**config.mk**
```make
export PLATFORM = ihp-sg13g2
export DESIGN_NAME = dmem_arbiter
export DESIGN_NICKNAME = d
export VERILOG_FILES = /design/src/rtl/dmem_arbiter.sv
export SDC_FILE = /design/constraint.sdc
export NUM_CORES = 1
export LEC_CHECK = 0
export BUFFER_PORTS_ARGS = -buffer_cell sg13g2_buf_2
export CAP_MARGIN = 20
export CORE_MARGIN = 17
export CORE_UTILIZATION = 40
export CTS_CLUSTER_SIZE = 6
export DETAILED_ROUTE_END_ITERATION = 7
export PLACE_DENSITY_LB_ADDON = 0.12
export SYNTH_ARGS = -nofsm -noshare
export SYNTH_HDL_FRONTEND = slang
export SYNTH_SLANG_ARGS = --single-unit
```
**constraint.sdc**
```tcl
create_clock -name clk_i -period 2.3 [get_ports clk_i]
set_clock_uncertainty 0.2 [all_clocks]
set_input_delay 0.575 -clock clk_i [delete_from_list [all_inputs] [get_ports clk_i]]
set_output_delay 0.575 -clock clk_i [all_outputs]
set_load 0.02 [all_outputs]
```
**src/rtl/dmem_arbiter.sv**
```systemverilog
// dmem_arbiter: shares one data memory between the core load/store path and a
// debug/loader port.
//
// Ports
//   clk_i, rst_i                   clock, synchronous active-high reset
//   core_req_i/we_i/addr_i/wdata_i/funct3_i   core access request
//   core_gnt_o, core_stall_o       same-cycle grant, stall (req & ~gnt)
//   core_rvalid_o, core_rdata_o    registered read return, one-cycle pulse
//   dbg_*_i, dbg_lock_i            debug access request, burst lock request
//   dbg_gnt_o, dbg_rvalid_o, dbg_rdata_o      debug grant and read return
//   mem_addr_o/wdata_o/we_o/funct3_o          to data memory
//   mem_rdata_i                    combinational read data from memory
//
// Arbitration is round-robin on contention. A locking debug port may keep the
// grant for up to MAX_LOCK consecutive cycles before the core is let in.
module dmem_arbiter #(
    parameter int BITNESS  = 32,
    parameter int MAX_LOCK = 4
) (
    input  logic               clk_i,
    input  logic               rst_i,
    input  logic               core_req_i,
    input  logic               core_we_i,
    input  logic [BITNESS-1:0] core_addr_i,
    input  logic [BITNESS-1:0] core_wdata_i,
    input  logic [2:0]         core_funct3_i,
    output logic               core_gnt_o,
    output logic               core_stall_o,
    output logic               core_rvalid_o,
    output logic [BITNESS-1:0] core_rdata_o,
    input  logic               dbg_req_i,
    input  logic               dbg_we_i,
    input  logic [BITNESS-1:0] dbg_addr_i,
    input  logic [BITNESS-1:0] dbg_wdata_i,
    input  logic [2:0]         dbg_funct3_i,
    input  logic               dbg_lock_i,
    output logic               dbg_gnt_o,
    output logic               dbg_rvalid_o,
    output logic [BITNESS-1:0] dbg_rdata_o,
    output logic [BITNESS-1:0] mem_addr_o,
    output logic [BITNESS-1:0] mem_wdata_o,
    output logic               mem_we_o,
    output logic [2:0]         mem_funct3_o,
    input  logic [BITNESS-1:0] mem_rdata_i
);

    localparam int CNT_W = $clog2(MAX_LOCK + 1);
    localparam logic [CNT_W-1:0] LOCK_MAX = CNT_W'(MAX_LOCK);

    logic               last;        // 0 = core won last grant, 1 = dbg
    logic [CNT_W-1:0]   lock_cnt;
    logic               rpend;       // a read was granted in the previous cycle
    logic               rsel;        // owner of that read: 0 = core, 1 = dbg
    logic [BITNESS-1:0] core_rdata_q;
    logic [BITNESS-1:0] dbg_rdata_q;

    logic core_gnt;
    logic dbg_gnt;
    logic lock_active;

    function automatic logic [CNT_W-1:0] sat_inc(input logic [CNT_W-1:0] v);
        return (v == LOCK_MAX) ? v : v + 1'b1;
    endfunction

    // Lock only holds the grant for dbg while it already owns the memory.
    assign lock_active = last & dbg_lock_i & (lock_cnt < LOCK_MAX);

    always_comb begin
        core_gnt = 1'b0;
        dbg_gnt  = 1'b0;
        if (!rst_i) begin
            if (core_req_i && !dbg_req_i) begin
                core_gnt = 1'b1;
            end else if (dbg_req_i && !core_req_i) begin
                dbg_gnt = 1'b1;
            end else if (core_req_i && dbg_req_i) begin
                if (lock_active || !last) begin
                    dbg_gnt = 1'b1;
                end else begin
                    core_gnt = 1'b1;
                end
            end
        end
    end

    assign core_gnt_o   = core_gnt;
    assign dbg_gnt_o    = dbg_gnt;
    assign core_stall_o = core_req_i & ~core_gnt & ~rst_i;

    // Idle cycles park the address/data mux on the core inputs.
    assign mem_addr_o   = dbg_gnt ? dbg_addr_i   : core_addr_i;
    assign mem_wdata_o  = dbg_gnt ? dbg_wdata_i  : core_wdata_i;
    assign mem_funct3_o = dbg_gnt ? dbg_funct3_i : core_funct3_i;
    assign mem_we_o     = (core_gnt & core_we_i) | (dbg_gnt & dbg_we_i);

    // Stage boundary: grant cycle -> read-return cycle.
    always_ff @(posedge clk_i) begin
        if (rst_i) begin
            last         <= 1'b1;
            lock_cnt     <= '0;
            rpend        <= 1'b0;
            rsel         <= 1'b0;
            core_rdata_q <= '0;
            dbg_rdata_q  <= '0;
        end else begin
            if (core_gnt) begin
                last     <= 1'b0;
                lock_cnt <= '0;
            end else if (dbg_gnt) begin
                last     <= 1'b1;
                lock_cnt <= dbg_lock_i ? sat_inc(lock_cnt) : '0;
            end
            rpend <= (core_gnt & ~core_we_i) | (dbg_gnt & ~dbg_we_i);
            rsel  <= dbg_gnt;
            if (core_gnt && !core_we_i) begin
                core_rdata_q <= mem_rdata_i;
            end
            if (dbg_gnt && !dbg_we_i) begin
                dbg_rdata_q <= mem_rdata_i;
            end
        end
    end

    // Reset suppresses a read return already in flight.
    assign core_rvalid_o = rpend & ~rsel & ~rst_i;
    assign dbg_rvalid_o  = rpend &  rsel & ~rst_i;
    assign core_rdata_o  = core_rdata_q;
    assign dbg_rdata_o   = dbg_rdata_q;

endmodule
```
**ihp-sg13g2_excerpts/config.mk**
```make
# Some lines of ihp-sg13g2/config.mk
# A value set with ?= is a default, which the design's own settings replace.
export DONT_USE_CELLS += \
sg13g2_lgcp_1 \
sg13g2_sighold \
sg13g2_slgcp_1 \
sg13g2_dfrbp_2
export MIN_ROUTING_LAYER    ?= Metal2
export MAX_ROUTING_LAYER    ?= Metal5
```
**ihp-sg13g2_excerpts/tech.lef**
```lef
# Some lines of ihp-sg13g2/lef/sg13g2_tech.lef
LAYER Metal1
  TYPE ROUTING ;
  DIRECTION HORIZONTAL ;
  PITCH 0.42 ;
  WIDTH 0.16 ;
END Metal1
LAYER Metal2
  TYPE ROUTING ;
  DIRECTION VERTICAL ;
  PITCH 0.48 ;
  WIDTH 0.20 ;
END Metal2
LAYER Metal3
  TYPE ROUTING ;
  DIRECTION HORIZONTAL ;
  PITCH 0.42 ;
  WIDTH 0.20 ;
END Metal3
LAYER Metal4
  TYPE ROUTING ;
  DIRECTION VERTICAL ;
  PITCH 0.48 ;
  WIDTH 0.20 ;
END Metal4
LAYER Metal5
  TYPE ROUTING ;
  DIRECTION HORIZONTAL ;
  PITCH 0.42 ;
  WIDTH 0.20 ;
END Metal5
# Some lines of ihp-sg13g2/lef/sg13g2_stdcell.lef
SITE CoreSite
  CLASS CORE ;
  SIZE 0.48 BY 3.78 ;
END CoreSite
```
**ihp-sg13g2_excerpts/setRC.tcl**
```tcl
# Some lines of ihp-sg13g2/setRC.tcl
# kohm/um and pF/um, for estimates until the routed wires are extracted.
set_layer_rc -layer Metal2 -resistance 2.53519E-03 -capacitance 1.69121E-04
set_layer_rc -layer Metal3 -resistance 1.54329E-03 -capacitance 1.82832E-04
set_layer_rc -layer Metal4 -resistance 6.31424E-04 -capacitance 1.66454E-04
set_layer_rc -layer Metal5 -resistance 6.84051E-04 -capacitance 8.57431E-05
set_wire_rc -signal -resistance 2.07259E-03 -capacitance 1.73072E-04
set_wire_rc -clock -resistance 2.48603E-03 -capacitance 1.44812E-04
```
**ihp-sg13g2_excerpts/cells.lib**
```liberty
/* Parts of the Liberty data used for synthesis and timing (excerpt, values as in the source). It
   holds, for a selection of cell families, the type with the most total area after synthesis (run
   1). It also covers part of the worst setup path after layout (run 1). Delay tables are given for
   some arcs of that path. Where several tables fit an arc's edges, the slowest sets its delay;
   tables that set no delay on this path are left out. Everything else is left out. */
/* ihp-sg13g2/lib/sg13g2_stdcell_typ_1p20V_25C.lib */
library (sg13g2_stdcell_typ_1p20V_25C) {
  delay_model : table_lookup;
  capacitive_load_unit (1,pf);
  leakage_power_unit : "1pW";
  time_unit : "1ns";
  voltage_unit : "1V";
  nom_temperature : 25;
  nom_voltage : 1.2;
  operating_conditions (sg13g2_stdcell_typ_1p20V_25C) {
    process : 1;
    temperature : 25;
    voltage : 1.2;
  }
  lu_table_template (TIMING_DELAY_7x7ds1) {
    variable_1 : input_net_transition;
    variable_2 : total_output_net_capacitance;
  }
  cell (sg13g2_buf_16) {
    area : 45.36;
    cell_leakage_power : 1385.39;
    pin (X) {
      direction : "output";
      function : "A";
    }
    pin (A) {
      direction : "input";
      capacitance : 0.0170499;
      rise_capacitance : 0.0173358;
      fall_capacitance : 0.016764;
    }
  }
  cell (sg13g2_buf_2) {
    area : 9.072;
    pin (X) {
      direction : "output";
      function : "A";
      timing () {
        related_pin : "A";
        timing_sense : positive_unate;
        timing_type : combinational;
        cell_rise (TIMING_DELAY_7x7ds1) {
          index_1 ("0.0186, 0.0966, 0.174, 0.3294, 0.6408, 1.263, 2.5074");
          index_2 ("0.001, 0.0468, 0.078, 0.1296, 0.216, 0.36, 0.6");
          values ( \
            "0.0560683, 0.126202, 0.169967, 0.241918, 0.362315, 0.562233, 0.895548", \
            "0.0935084, 0.164723, 0.20844, 0.280341, 0.400506, 0.601202, 0.934418", \
            "0.117733, 0.190429, 0.234213, 0.306203, 0.42641, 0.626761, 0.960431", \
            "0.152792, 0.229717, 0.272788, 0.344359, 0.46425, 0.664215, 0.997503", \
            "0.200937, 0.287749, 0.330368, 0.401223, 0.520785, 0.719891, 1.05289", \
            "0.26609, 0.368462, 0.411913, 0.48229, 0.601108, 0.800279, 1.13212", \
            "0.354724, 0.48041, 0.528316, 0.600564, 0.719995, 0.917843, 1.24889" \
          );
        }
      }
    }
    pin (A) {
      direction : "input";
      capacitance : 0.00261926;
      rise_capacitance : 0.002663;
      fall_capacitance : 0.00257552;
    }
  }
  cell (sg13g2_dfrbpq_1) {
    area : 48.9888;
    cell_leakage_power : 510.516;
    pin (Q) {
      direction : "output";
      function : "IQ";
    }
    pin (CLK) {
      direction : "input";
      capacitance : 0.00276968;
      rise_capacitance : 0.00296935;
      fall_capacitance : 0.00253673;
    }
    pin (D) {
      direction : "input";
      capacitance : 0.00141962;
      rise_capacitance : 0.00140953;
      fall_capacitance : 0.00142972;
    }
    pin (RESET_B) {
      direction : "input";
      capacitance : 0.00508666;
      rise_capacitance : 0.00509659;
      fall_capacitance : 0.00507838;
    }
    ff (IQ,IQN) {
      clear : "RESET_B'";
      clocked_on : "CLK";
      next_state : "D";
    }
  }
  cell (sg13g2_inv_1) {
    area : 5.4432;
    cell_leakage_power : 63.0032;
    pin (Y) {
      direction : "output";
      function : "!(A)";
    }
    pin (A) {
      direction : "input";
      capacitance : 0.00286745;
      rise_capacitance : 0.0029192;
      fall_capacitance : 0.00281571;
    }
  }
  cell (sg13g2_mux2_1) {
    area : 18.144;
    cell_leakage_power : 246.339;
    pin (X) {
      direction : "output";
      function : "(!S*A0)+(S*A1)";
      timing () {
        related_pin : "S";
        timing_sense : negative_unate;
        timing_type : combinational;
        when : "(A0 * !A1)";
        cell_fall (TIMING_DELAY_7x7ds1) {
          index_1 ("0.0186, 0.0966, 0.174, 0.3294, 0.6408, 1.263, 2.5074");
          index_2 ("0.001, 0.0234, 0.039, 0.0648, 0.108, 0.18, 0.3");
          values ( \
            "0.138607, 0.204684, 0.240811, 0.299048, 0.395457, 0.555442, 0.821987", \
            "0.171992, 0.237997, 0.274246, 0.332492, 0.428918, 0.58914, 0.855724", \
            "0.193266, 0.259153, 0.295551, 0.353757, 0.450214, 0.610351, 0.876965", \
            "0.223782, 0.289763, 0.326061, 0.384371, 0.480781, 0.640974, 0.90745", \
            "0.268417, 0.334422, 0.370815, 0.429111, 0.525507, 0.685743, 0.952196", \
            "0.330238, 0.396961, 0.433315, 0.491585, 0.588106, 0.748273, 1.01484", \
            "0.412935, 0.481315, 0.517845, 0.576458, 0.672935, 0.833431, 1.0999" \
          );
        }
      }
    }
    pin (A0) {
      direction : "input";
      capacitance : 0.00278055;
      rise_capacitance : 0.00282301;
      fall_capacitance : 0.00273808;
    }
    pin (A1) {
      direction : "input";
      capacitance : 0.00288461;
      rise_capacitance : 0.0029269;
      fall_capacitance : 0.00284232;
    }
    pin (S) {
      direction : "input";
      capacitance : 0.00505031;
      rise_capacitance : 0.00509659;
      fall_capacitance : 0.00500403;
    }
  }
  cell (sg13g2_nor2b_1) {
    area : 9.072;
    cell_leakage_power : 130.258;
    pin (Y) {
      direction : "output";
      function : "!(A+!B_N)";
    }
    pin (A) {
      direction : "input";
      capacitance : 0.00292348;
      rise_capacitance : 0.00299738;
      fall_capacitance : 0.00284958;
    }
    pin (B_N) {
      direction : "input";
      capacitance : 0.00226593;
      rise_capacitance : 0.00229613;
      fall_capacitance : 0.00223574;
    }
  }
}
```
; ---- The excerpt's cells in the synthesized netlist (run 1)
[synth_cell_usage]
columns = cell_type, n, area_um2
row1 = dfrbpq_1, 70, 3429.2
row2 = mux2_1, 131, 2376.9
row3 = nor2b_1, 98, 889.1
row4 = buf_16, 3, 136.1
row5 = buf_2, 7, 63.5
row6 = inv_1, 8, 43.5
row7 = other types (20), 48, 508.0
row8 = total, 365, 7446.3

; ---- Cell delays on the worst setup path of the routed design (run 1)
; With extracted wires. A load is pins plus wire; the timer also models wire resistance, so a delay can differ from the table's value at that load.
[layout_path_start]
path_kind = in2out
port_arrival_ns = 0.5750
[layout_path_arcs]
columns = cell_type, arc, edge_in_out, wire_delay_in_ns, input_transition_ns, output_load_pF, arc_delay_ns
row1 = buf_2, A -> X, fall -> fall, 0.0001, 0.0003, 0.0073, 0.0610
row2 = nand2b_1, A_N -> Y, fall -> fall, 0.0001, 0.0237, 0.0097, 0.1019
row3 = a21o_1, B1 -> X, fall -> fall, 0.0001, 0.0679, 0.0251, 0.1792
row4 = inv_8, A -> Y, fall -> rise, 0.0001, 0.0895, 0.0518, 0.0541
row5 = buf_2, A -> X, rise -> rise, 0.0006, 0.0441, 0.0267, 0.1077
row6 = buf_8, A -> X, rise -> rise, 0.0002, 0.0641, 0.0508, 0.0975
row7 = mux2_1, S -> X, rise -> fall, 0.0004, 0.0388, 0.0083, 0.1686
row8 = buf_2, A -> X, fall -> fall, 0.0001, 0.0484, 0.0268, 0.1095
[layout_capture]
t_arrival_ns = 1.4568
required_time_ns = 1.5250
slack_ns = 0.0682

==> results of run 1 <==
==> registers in the layout, indices dropped and copies added, names as in the netlist <==
name          cells
core_rdata_o     32
dbg_rdata_o      32
last              1
lock_cnt          3
rpend             1
rsel              1
==> cell type report <==
type	count	area, µm²	area share (%)
inverter	9	61.7	0.549
timing repair buffer	350	3240	28.9
clock buffer	17	392	3.49
tie	70	508	4.52
clock inverter	10	54.4	0.484
sequential	70	3430	30.5
multi-input combinational	258	3550	31.6
==> per-stage QoR <==
stage | std cells | instance area [µm²]
after CTS | 784 | 11200
after detailed placement | 757 | 10800
final | 784 | 11200
after global placement | 757 | 10800
after global routing | 784 | 11200
after floorplan | 434 | 7950
==> how the worst min path moves through the flow <==
stage,slack (ns),from,cells past startpoint,end
final,0.12,lock_cnt[1]$_SDFFE_PP0P_,2,lock_cnt[1]$_SDFFE_PP0P_
after detailed placement,0.11,lock_cnt[1]$_SDFFE_PP0P_,2,lock_cnt[1]$_SDFFE_PP0P_
after global routing,0.14,lock_cnt[1]$_SDFFE_PP0P_,2,lock_cnt[1]$_SDFFE_PP0P_
after global placement,0.11,lock_cnt[1]$_SDFFE_PP0P_,2,lock_cnt[1]$_SDFFE_PP0P_
after CTS,0.12,lock_cnt[1]$_SDFFE_PP0P_,2,lock_cnt[1]$_SDFFE_PP0P_
after floorplan,0.09,lock_cnt[1]$_SDFFE_PP0P_,2,lock_cnt[1]$_SDFFE_PP0P_
==> layer usage <==
metal   GRT usage [%]  part of all wire, %  wire, µm
Metal5              0                    0         0
Metal4              0                 0.41        86
Metal2           25.2                   58     12400
Metal3           13.8                   41      8740
==> power by group through the flow <==
stage          clock network, mW  logic, mW  registers, mW
2_1_floorplan                  0      0.294           1.78
3_3_place_gp                   0      0.569           1.75
3_5_place_dp                   0      0.577           1.76
4_1_cts                    0.897      0.580           1.74
5_1_grt                    0.956      0.616           1.74
6_report                   0.876      0.577           1.74
==> worst min-delay path: stages (launching register included) <==
cell	delay, ns
dfrbpq_1	0.19
o21ai_1	0.04
a21oi_1	0.06
==> cells by family after synthesis <==
| logic type | count (synthesis) |
|---|---|
| other | 1 |
| muxes | 131 |
| buffers and inverters | 36 |
| AOI/OAI and AO/OA | 9 |
| DFF | 70 |
| and+or+nand+nor | 118 |
==> cells in the final DEF (no fill, tap or decap), drive strengths merged, types with 2 or more instances in the layout <==
master | synthesis | layout
a21oi | 3 | 3
and2 | 3 | 3
buf | 27 | 367
dfrbpq | 70 | 70
inv | 9 | 19
mux2 | 131 | 131
nand2 | 4 | 4
nand2b | 4 | 4
nor2 | 2 | 2
nor2b | 98 | 98
nor3 | 4 | 4
o21ai | 3 | 3
tiehi | 1 | 70
==> results_dict.tcl, run 1 <==
set metrics [dict create \
    status "finished, violations left" \
    violations "fanout limit" \
    insertion_delay_ns 0.33 \
    start_kind "input pin" \
    power.switching_mw 0.622 \
    first_pass_iters 4 \
    row_count 35 \
    synth.area.top_cells "dfrbpq_1 (46%), mux2_1 (32%), nor2b_1 (12%), buf_16 (1.8%), buf_8 (1.3%)" \
    post-dp-hpwl_um 18500 \
    leakage_nw 497 \
    synth_compound_area_share_pct 1.24 \
    finalPower_mw 3.19 \
    tns_ns 0 \
    cts_buffer_depth 2 \
    synth_comb_area_leader "multiplexers" \
    core_um2 18000 \
    syn_inst 365 \
    yosysWarningCount 1 \
    p_sw_share_pct 19.5 \
    fillers 967 \
    fin_crit_sh_pct 97.0 \
    syn_area_per_cell_um2 20.4 \
    synthTopCellsByCount "mux2_1 (131), nor2b_1 (98), dfrbpq_1 (70)" \
    tap_cells 0 \
    antenna_found_initial 0 \
    synthSimpleGateAreaFrac_pct 14.4 \
    setup_viol 0 \
    die_w_um 170 \
    synth_cell_types 26 \
    clk_pin_slew_worst_paths_ns 0.03 \
    drc_errors 0 \
    crit_path_max_fanout 8 \
    worstMarginPinSlew_ns 0.245 \
    die_h_um 170 \
    synth_mux_area_share_pct 31.9 \
    drv_slew 0 \
    vias_per_cell 4.76 \
    wl_per_cell_um 27.0 \
    hold_class "reg2reg" \
    cts_setup_buffers 0 \
    start_util_pct 41.4 \
    powerDensity_nw_per_um2 284 \
    endpoint_kind "output pin" \
    worstSetupEndpoint "mem_addr_o[26]" \
    post-place-ws_ns 0.0734 \
    syn_area_um2 7450 \
    fin_crit_ns 2.23 \
    internal_power_mw 2.57 \
    ys_seq_area_share_pct 46.1 \
    startpoint "rst_i" \
    path_cells "buf_2, nand2b_1, a21o_1, inv_8, buf_2, buf_8, mux2_1, buf_2" \
    ys_seq_elements 70 \
    routed_wl_um 21200 \
    maxCapViolCount 0 \
    gp_congestion 0.523 \
    rsz0062_at_grt "false" \
    n_antenna_cell 0 \
    cts_tree "done" \
    required_ns 1.52 \
    cts_made_buffers 17 \
    ioPinCount 310 \
    cpMaxStageDelayCell "a21o_1" \
    synth_most_common_cell "mux2_1" \
    clock-sinks 70 \
    vias 3730 \
    hold_viol_final 0 \
    port_buffers 309 \
    synth_area_leader_cell "dfrbpq_1" \
    cts-root-buf "buf_4" \
    synthXorXnorAreaFrac_pct 0 \
    grt_max_degree 17 \
    reg2regPathDepth 8 \
    clockPowerShare_pct 27.4 \
    htree_levels 4 \
    path_depth 8 \
    drive_above_1_share_pct 44.3 \
    fmax_mhz 448 \
    sequentialPowerShare_pct 54.5 \
    grt_pass1_vias 4029 \
    criticalPathCategory "in2out" \
    grt_use_total_pct 9.44 \
    cp_top_family "buffers and inverters" \
    antenna_left 0 \
    arrival_ns 1.46 \
    post_cts_resized 0 \
    nets 949 \
    final.setup.worst_slack_ns 0.0682 \
    combPwrFrac_pct 18.1 \
    grt_overflow 0 \
    cp.buffers_inverters 5 \
    holdWs_ns 0.118 \
    grt_pass1_wl_um 30000 \
    drt_iter0_markers 127 \
    postCtsHoldBufs 0 \
    ir_worst_vdd_v 0.00651 \
    cp_slowest_stage_delay_ns 0.18 \
    syn_to_final_growth_pct 50.9 \
    relSlewSlack_pct 90.2 \
    die-area_um2 29000 \
    timing.rr.start "lock_cnt[2]$_SDFFE_PP0P_" \
    r2r_setup_slack_ns 0.71 \
    regToRegEndpoint "dbg_rdata_o[20]$_SDFFE_PP0P_" \
    utilization_pct 62.5 \
    drv_fanout 1 \
    synth.top_cell.area_share_pct 46.1 \
    yosys_most_used_dff "dfrbpq_1" \
    cp_common_cell "buf_2" \
]
Power figures use the tool's default switching activity.
==> run 2, diff against run 1 <==
--- a/config.mk
+++ b/config.mk
@@ -9,6 +9,7 @@
 export CAP_MARGIN = 20
 export CORE_MARGIN = 17
 export CORE_UTILIZATION = 40
+export CTS_BUF_LIST = sg13g2_buf_4
 export CTS_CLUSTER_SIZE = 6
 export DETAILED_ROUTE_END_ITERATION = 7
 export PLACE_DENSITY_LB_ADDON = 0.12
==> run 2 against run 1 <==
The flow still finishes with violations (fanout limit). Sequential power hardly changed. Critical path type unchanged. Routed wire length hardly changed. Critical endpoint unchanged. First-iteration DRC count is 19% higher. Sequential cell count stayed put.
==> results_dict.tcl, run 2 (synthesis gave the netlist of run 1 again) <==
set metrics [dict create \
    grt_use_total_pct 9.38 \
    routed_wl_um 21200 \
    die_w_um 170 \
    n_antenna_cell 0 \
    p_sw_share_pct 19.9 \
    post_cts_resized 0 \
    drv_slew 0 \
    status "finished, violations left" \
    arrival_ns 1.46 \
    power.switching_mw 0.576 \
    ioPinCount 310 \
    row_count 35 \
    endpoint_kind "output pin" \
    grt_pass1_vias 4034 \
    antenna_found_initial 0 \
    port_buffers 309 \
    fin_crit_ns 2.23 \
    drc_errors 0 \
    criticalPathCategory "in2out" \
    antenna_left 0 \
    postCtsHoldBufs 0 \
    maxCapViolCount 0 \
    grt_pass1_wl_um 30000 \
    relSlewSlack_pct 89.6 \
    fillers 977 \
    wl_per_cell_um 27.0 \
    htree_levels 4 \
    utilization_pct 61.7 \
    grt_max_degree 17 \
    drv_fanout 1 \
    insertion_delay_ns 0.29 \
    vias_per_cell 4.76 \
    hold_viol_final 0 \
    ir_worst_vdd_v 0.00449 \
    start_kind "input pin" \
    nets 949 \
    core_um2 18000 \
    sequentialPowerShare_pct 60.1 \
    gp_congestion 0.523 \
    layout_commonest_cell "buf_2" \
    final.setup.worst_slack_ns 0.0680 \
    tap_cells 0 \
    rsz0062_at_grt "false" \
    internal_power_mw 2.31 \
    fin_crit_sh_pct 97.0 \
    start_util_pct 41.4 \
    cts_buffer_depth 2 \
    powerDensity_nw_per_um2 260 \
    vias 3731 \
    leakage_nw 502 \
    clockPowerShare_pct 19.9 \
    combPwrFrac_pct 20.0 \
    drt_iter0_markers 151 \
    die_h_um 170 \
    fmax_mhz 448 \
    drive_above_1_share_pct 44.3 \
    first_pass_iters 4 \
    post-dp-hpwl_um 18500 \
    worstMarginPinSlew_ns 0.260 \
    clock-sinks 70 \
    cts_tree "done" \
    crit_path_max_fanout 8 \
    cts_made_buffers 17 \
    mostFrequentLayoutCells "buf_2 (317), mux2_1 (131), nor2b_1 (98)" \
    cts-root-buf "buf_4" \
    hold_class "reg2reg" \
    setup_viol 0 \
    syn_to_final_growth_pct 48.9 \
    tns_ns 0 \
    clk_pin_slew_worst_paths_ns 0.05 \
    grt_overflow 0 \
    cts_setup_buffers 0 \
    post-place-ws_ns 0.0734 \
    violations "fanout limit" \
    die-area_um2 29000 \
    required_ns 1.52 \
]
## run 2: layout make-up
class / instances / area (µm²) / share of cell area (%)
Clock buffer: 17 / 247 / 2.23
Sequential cell: 70 / 3430 / 30.9
Tie cell: 70 / 508 / 4.58
Multi-Input combinational cell: 258 / 3550 / 32.0
Inverter: 9 / 61.7 / 0.556
Timing Repair Buffer: 350 / 3240 / 29.3
Clock inverter: 10 / 54.4 / 0.491
## run 2: final timing paths
check | startpoint | slack [ns] | end | depth (start not counted)
min | lock_cnt[1]$_SDFFE_PP0P_ | 0.12 | lock_cnt[1]$_SDFFE_PP0P_ | 2
min reg2reg | lock_cnt[1]$_SDFFE_PP0P_ | 0.12 | lock_cnt[1]$_SDFFE_PP0P_ | 2
max | rst_i | 0.07 | mem_addr_o[26] | 8
max reg2reg | lock_cnt[2]$_SDFFE_PP0P_ | 0.71 | dbg_rdata_o[8]$_SDFFE_PP0P_ | 8
## run 2: power by group through the flow
stage / Clock [mW] / Combinational (mW) / Sequential (mW)
final: 0.575 / 0.577 / 1.73
after global placement: 0 / 0.569 / 1.75
after detailed placement: 0 / 0.577 / 1.76
after global routing: 0.645 / 0.616 / 1.74
after floorplan: 0 / 0.294 / 1.78
after CTS: 0.592 / 0.580 / 1.74
## run 2: stage by stage
step,std cells,hold WS [ns],power (mW),instance area (µm²)
2_1_floorplan,434,0.0872,2.08,7950
3_3_place_gp,757,0.106,2.32,10800
3_5_place_dp,757,0.108,2.33,10800
4_1_cts,784,0.123,2.91,11100
5_1_grt,784,0.128,3.00,11100
6_report,784,0.123,2.89,11100
## run 2: layer usage
metal	global-route usage [%]	share of wire (%)	wire (µm)	vias to the layer above
Metal3	14.0	41	8770	22
Metal5	0	0	0	-
Metal4	0	0.38	81	0
Metal2	24.7	58	12300	1659
Metal1	-	-	-	2050
## run 2: worst max-delay path, cell delays in order
cell and delay (ns):
buf_2 0.06, nand2b_1 0.10, a21o_1 0.18, inv_8 0.05
buf_2 0.11, buf_8 0.10, mux2_1 0.17, buf_2 0.11
==> run 3, diff against run 2 <==
==> constraint.sdc (replaced) <==
create_clock -name clk_i -period 1.9 [get_ports clk_i]
set_clock_uncertainty 0.2 [all_clocks]
set_input_delay 0.475 -clock clk_i [delete_from_list [all_inputs] [get_ports clk_i]]
set_output_delay 0.475 -clock clk_i [all_outputs]
set_load 0.02 [all_outputs]
==> run 3 against run 2 <==
The run ends with fanout limit, setup timing unresolved. Routed wire length increased by 12%. Die area unchanged. Critical path depth unchanged. Largest cell class is now non-clock buffers. Largest power group unchanged. Sequential share of layout area is 2.7 points lower.
==> results_dict.tcl, run 3 (synthesis gave the netlist of run 1 again) <==
set metrics [dict create \
    holdPathEnd "lock_cnt[0]$_SDFFE_PP0P_" \
    vias 3967 \
    min_from "lock_cnt[0]$_SDFFE_PP0P_" \
    utilization_pct 67.8 \
    routed_wl_um 23700 \
    clock-sinks 70 \
    nets 972 \
    grt_pass1_vias 4172 \
    die_w_um 170 \
    rsz0062_at_grt "true" \
    drt_iter0_markers 201 \
    cts-root-buf "buf_4" \
    postCtsHoldBufs 0 \
    dp.cells 772 \
    grt_pass1_wl_um 32000 \
    die-area_um2 29000 \
    maxCapViolCount 0 \
    hold_viol_final 0 \
    drc_errors 0 \
    tns_ns -3.18 \
    die_h_um 170 \
    port_buffers 309 \
    layout_commonest_cell "buf_2" \
    tap_cells 0 \
    endpoint_kind "output pin" \
    ir_worst_vdd_v 0.00561 \
    row_count 35 \
    syn_to_final_growth_pct 63.5 \
    cts_buffer_depth 2 \
    post-dp-hpwl_um 19100 \
    final.setup.worst_slack_ns -0.0811 \
    criticalPathCategory "in2out" \
    grt_overflow 0 \
    r2r_setup_slack_ns 0.46 \
    antenna_left 0 \
    insertion_delay_ns 0.28 \
    cts_tree "done" \
    antenna_found_initial 0 \
    fmax_mhz 505 \
    arrival_ns 1.31 \
    crit_path_max_fanout 7 \
    grt_use_total_pct 10.0 \
    clk_pin_slew_worst_paths_ns 0.04 \
    start_util_pct 41.4 \
    worstMarginPinSlew_ns 0.156 \
    leakage_nw 474 \
    cts_made_buffers 17 \
    wl_per_cell_um 29.4 \
    hold_depth 2 \
    drv_fanout 1 \
    timing.rr.start "lock_cnt[2]$_SDFFE_PP0P_" \
    htree_levels 4 \
    regToRegEndpoint "core_rdata_o[17]$_SDFFE_PP0P_" \
    fin_cells 807 \
    hold_class "reg2reg" \
    powerDensity_nw_per_um2 299 \
    fin_crit_sh_pct 104 \
    mostFrequentLayoutCells "buf_2 (285), mux2_1 (124), nor2b_1 (98)" \
    n_antenna_cell 0 \
    drv_slew 0 \
    vias_per_cell 4.92 \
    reg2regPathDepth 8 \
    start_kind "input pin" \
    relSlewSlack_pct 93.8 \
    core_um2 18000 \
    violations "fanout limit, setup timing" \
    ioPinCount 310 \
    drive_above_1_share_pct 45.8 \
    required_ns 1.22 \
    grt_max_degree 17 \
    status "finished, violations left" \
    first_pass_iters 4 \
    gp_congestion 0.547 \
    setup_viol 63 \
    fin_crit_ns 1.98 \
]
==> run 3: changes by cell type in the layout (fill, tap and decap cells not counted), moves of 3 or more <==
| cell | change |
|---|---|
| buf_8 | +32 |
| buf_1 | +9 |
| buf_4 | +3 |
| buf_2 | -32 |
| mux2_2 | +7 |
| mux2_1 | -7 |
| buf_16 | +11 |
==> run 3: worst max path at each step <==
| stage | from | to | slack, ns | cells past startpoint |
|---|---|---|---|---|
| after floorplan | rst_i | mem_addr_o[0] | 0.008 | 7 |
| after global placement | core_req_i | mem_wdata_o[26] | -0.17 | 8 |
| after detailed placement | core_req_i | mem_funct3_o[2] | -0.19 | 8 |
| after CTS | rst_i | mem_addr_o[30] | -0.06 | 8 |
| after global routing | rst_i | mem_addr_o[21] | -0.12 | 8 |
| final | rst_i | mem_funct3_o[0] | -0.08 | 8 |
==> run 3: what timing repair did <==
action / CTS / global route
setup buffers: 1 / 7
gates cloned: 0 / 0
pin swaps: 1 / 1
gates resized for setup: 37 / 34
endpoints found under the hold margin: 0 / 0
setup endpoints to repair: 66 / 69
==> run 3: power by group <==
group | switching [mW] | internal (mW)
Combinational | 0.356 | 0.496
Sequential | 0.0219 | 2.08
Clock | 0.346 | 0.341
Total | 0.723 | 2.92
==> run 3: layer usage <==
layer,vias to the layer above,track usage [%],wire (µm)
Metal2,1799,26.9,13900
Metal1,2102,-,-
Metal4,0,0.0941,626
Metal3,66,14.6,9190
Metal5,-,0,0
==> run 3: per-stage QoR <==
step / instance area (µm²) / worst slack, ns / power [mW] / hold slack, ns
after floorplan: 7970 / 0.00796 / 2.52 / 0.0872
after global placement: 10900 / -0.166 / 2.82 / 0.111
after detailed placement: 10900 / -0.189 / 2.83 / 0.118
after CTS: 11600 / -0.0582 / 3.58 / 0.131
after global routing: 12200 / -0.117 / 3.78 / 0.130
final: 12200 / -0.0811 / 3.64 / 0.136
==> run 3: critical path, cell delays in order <==
cell and delay, ns:
buf_16 0.06, nand2b_1 0.09, a21o_2 0.17, inv_8 0.06, buf_16 0.09, buf_8 0.07
mux2_1 0.17, buf_2 0.11
==> run 3: area by class of cell <==
type	instances	area, µm²
fill	865	5790
timing repair buffer	373	4320
multi-input combinational	258	3560
sequential	70	3430
tie	70	508
clock buffer	17	247
inverter	9	61.7
clock inverter	10	54.4
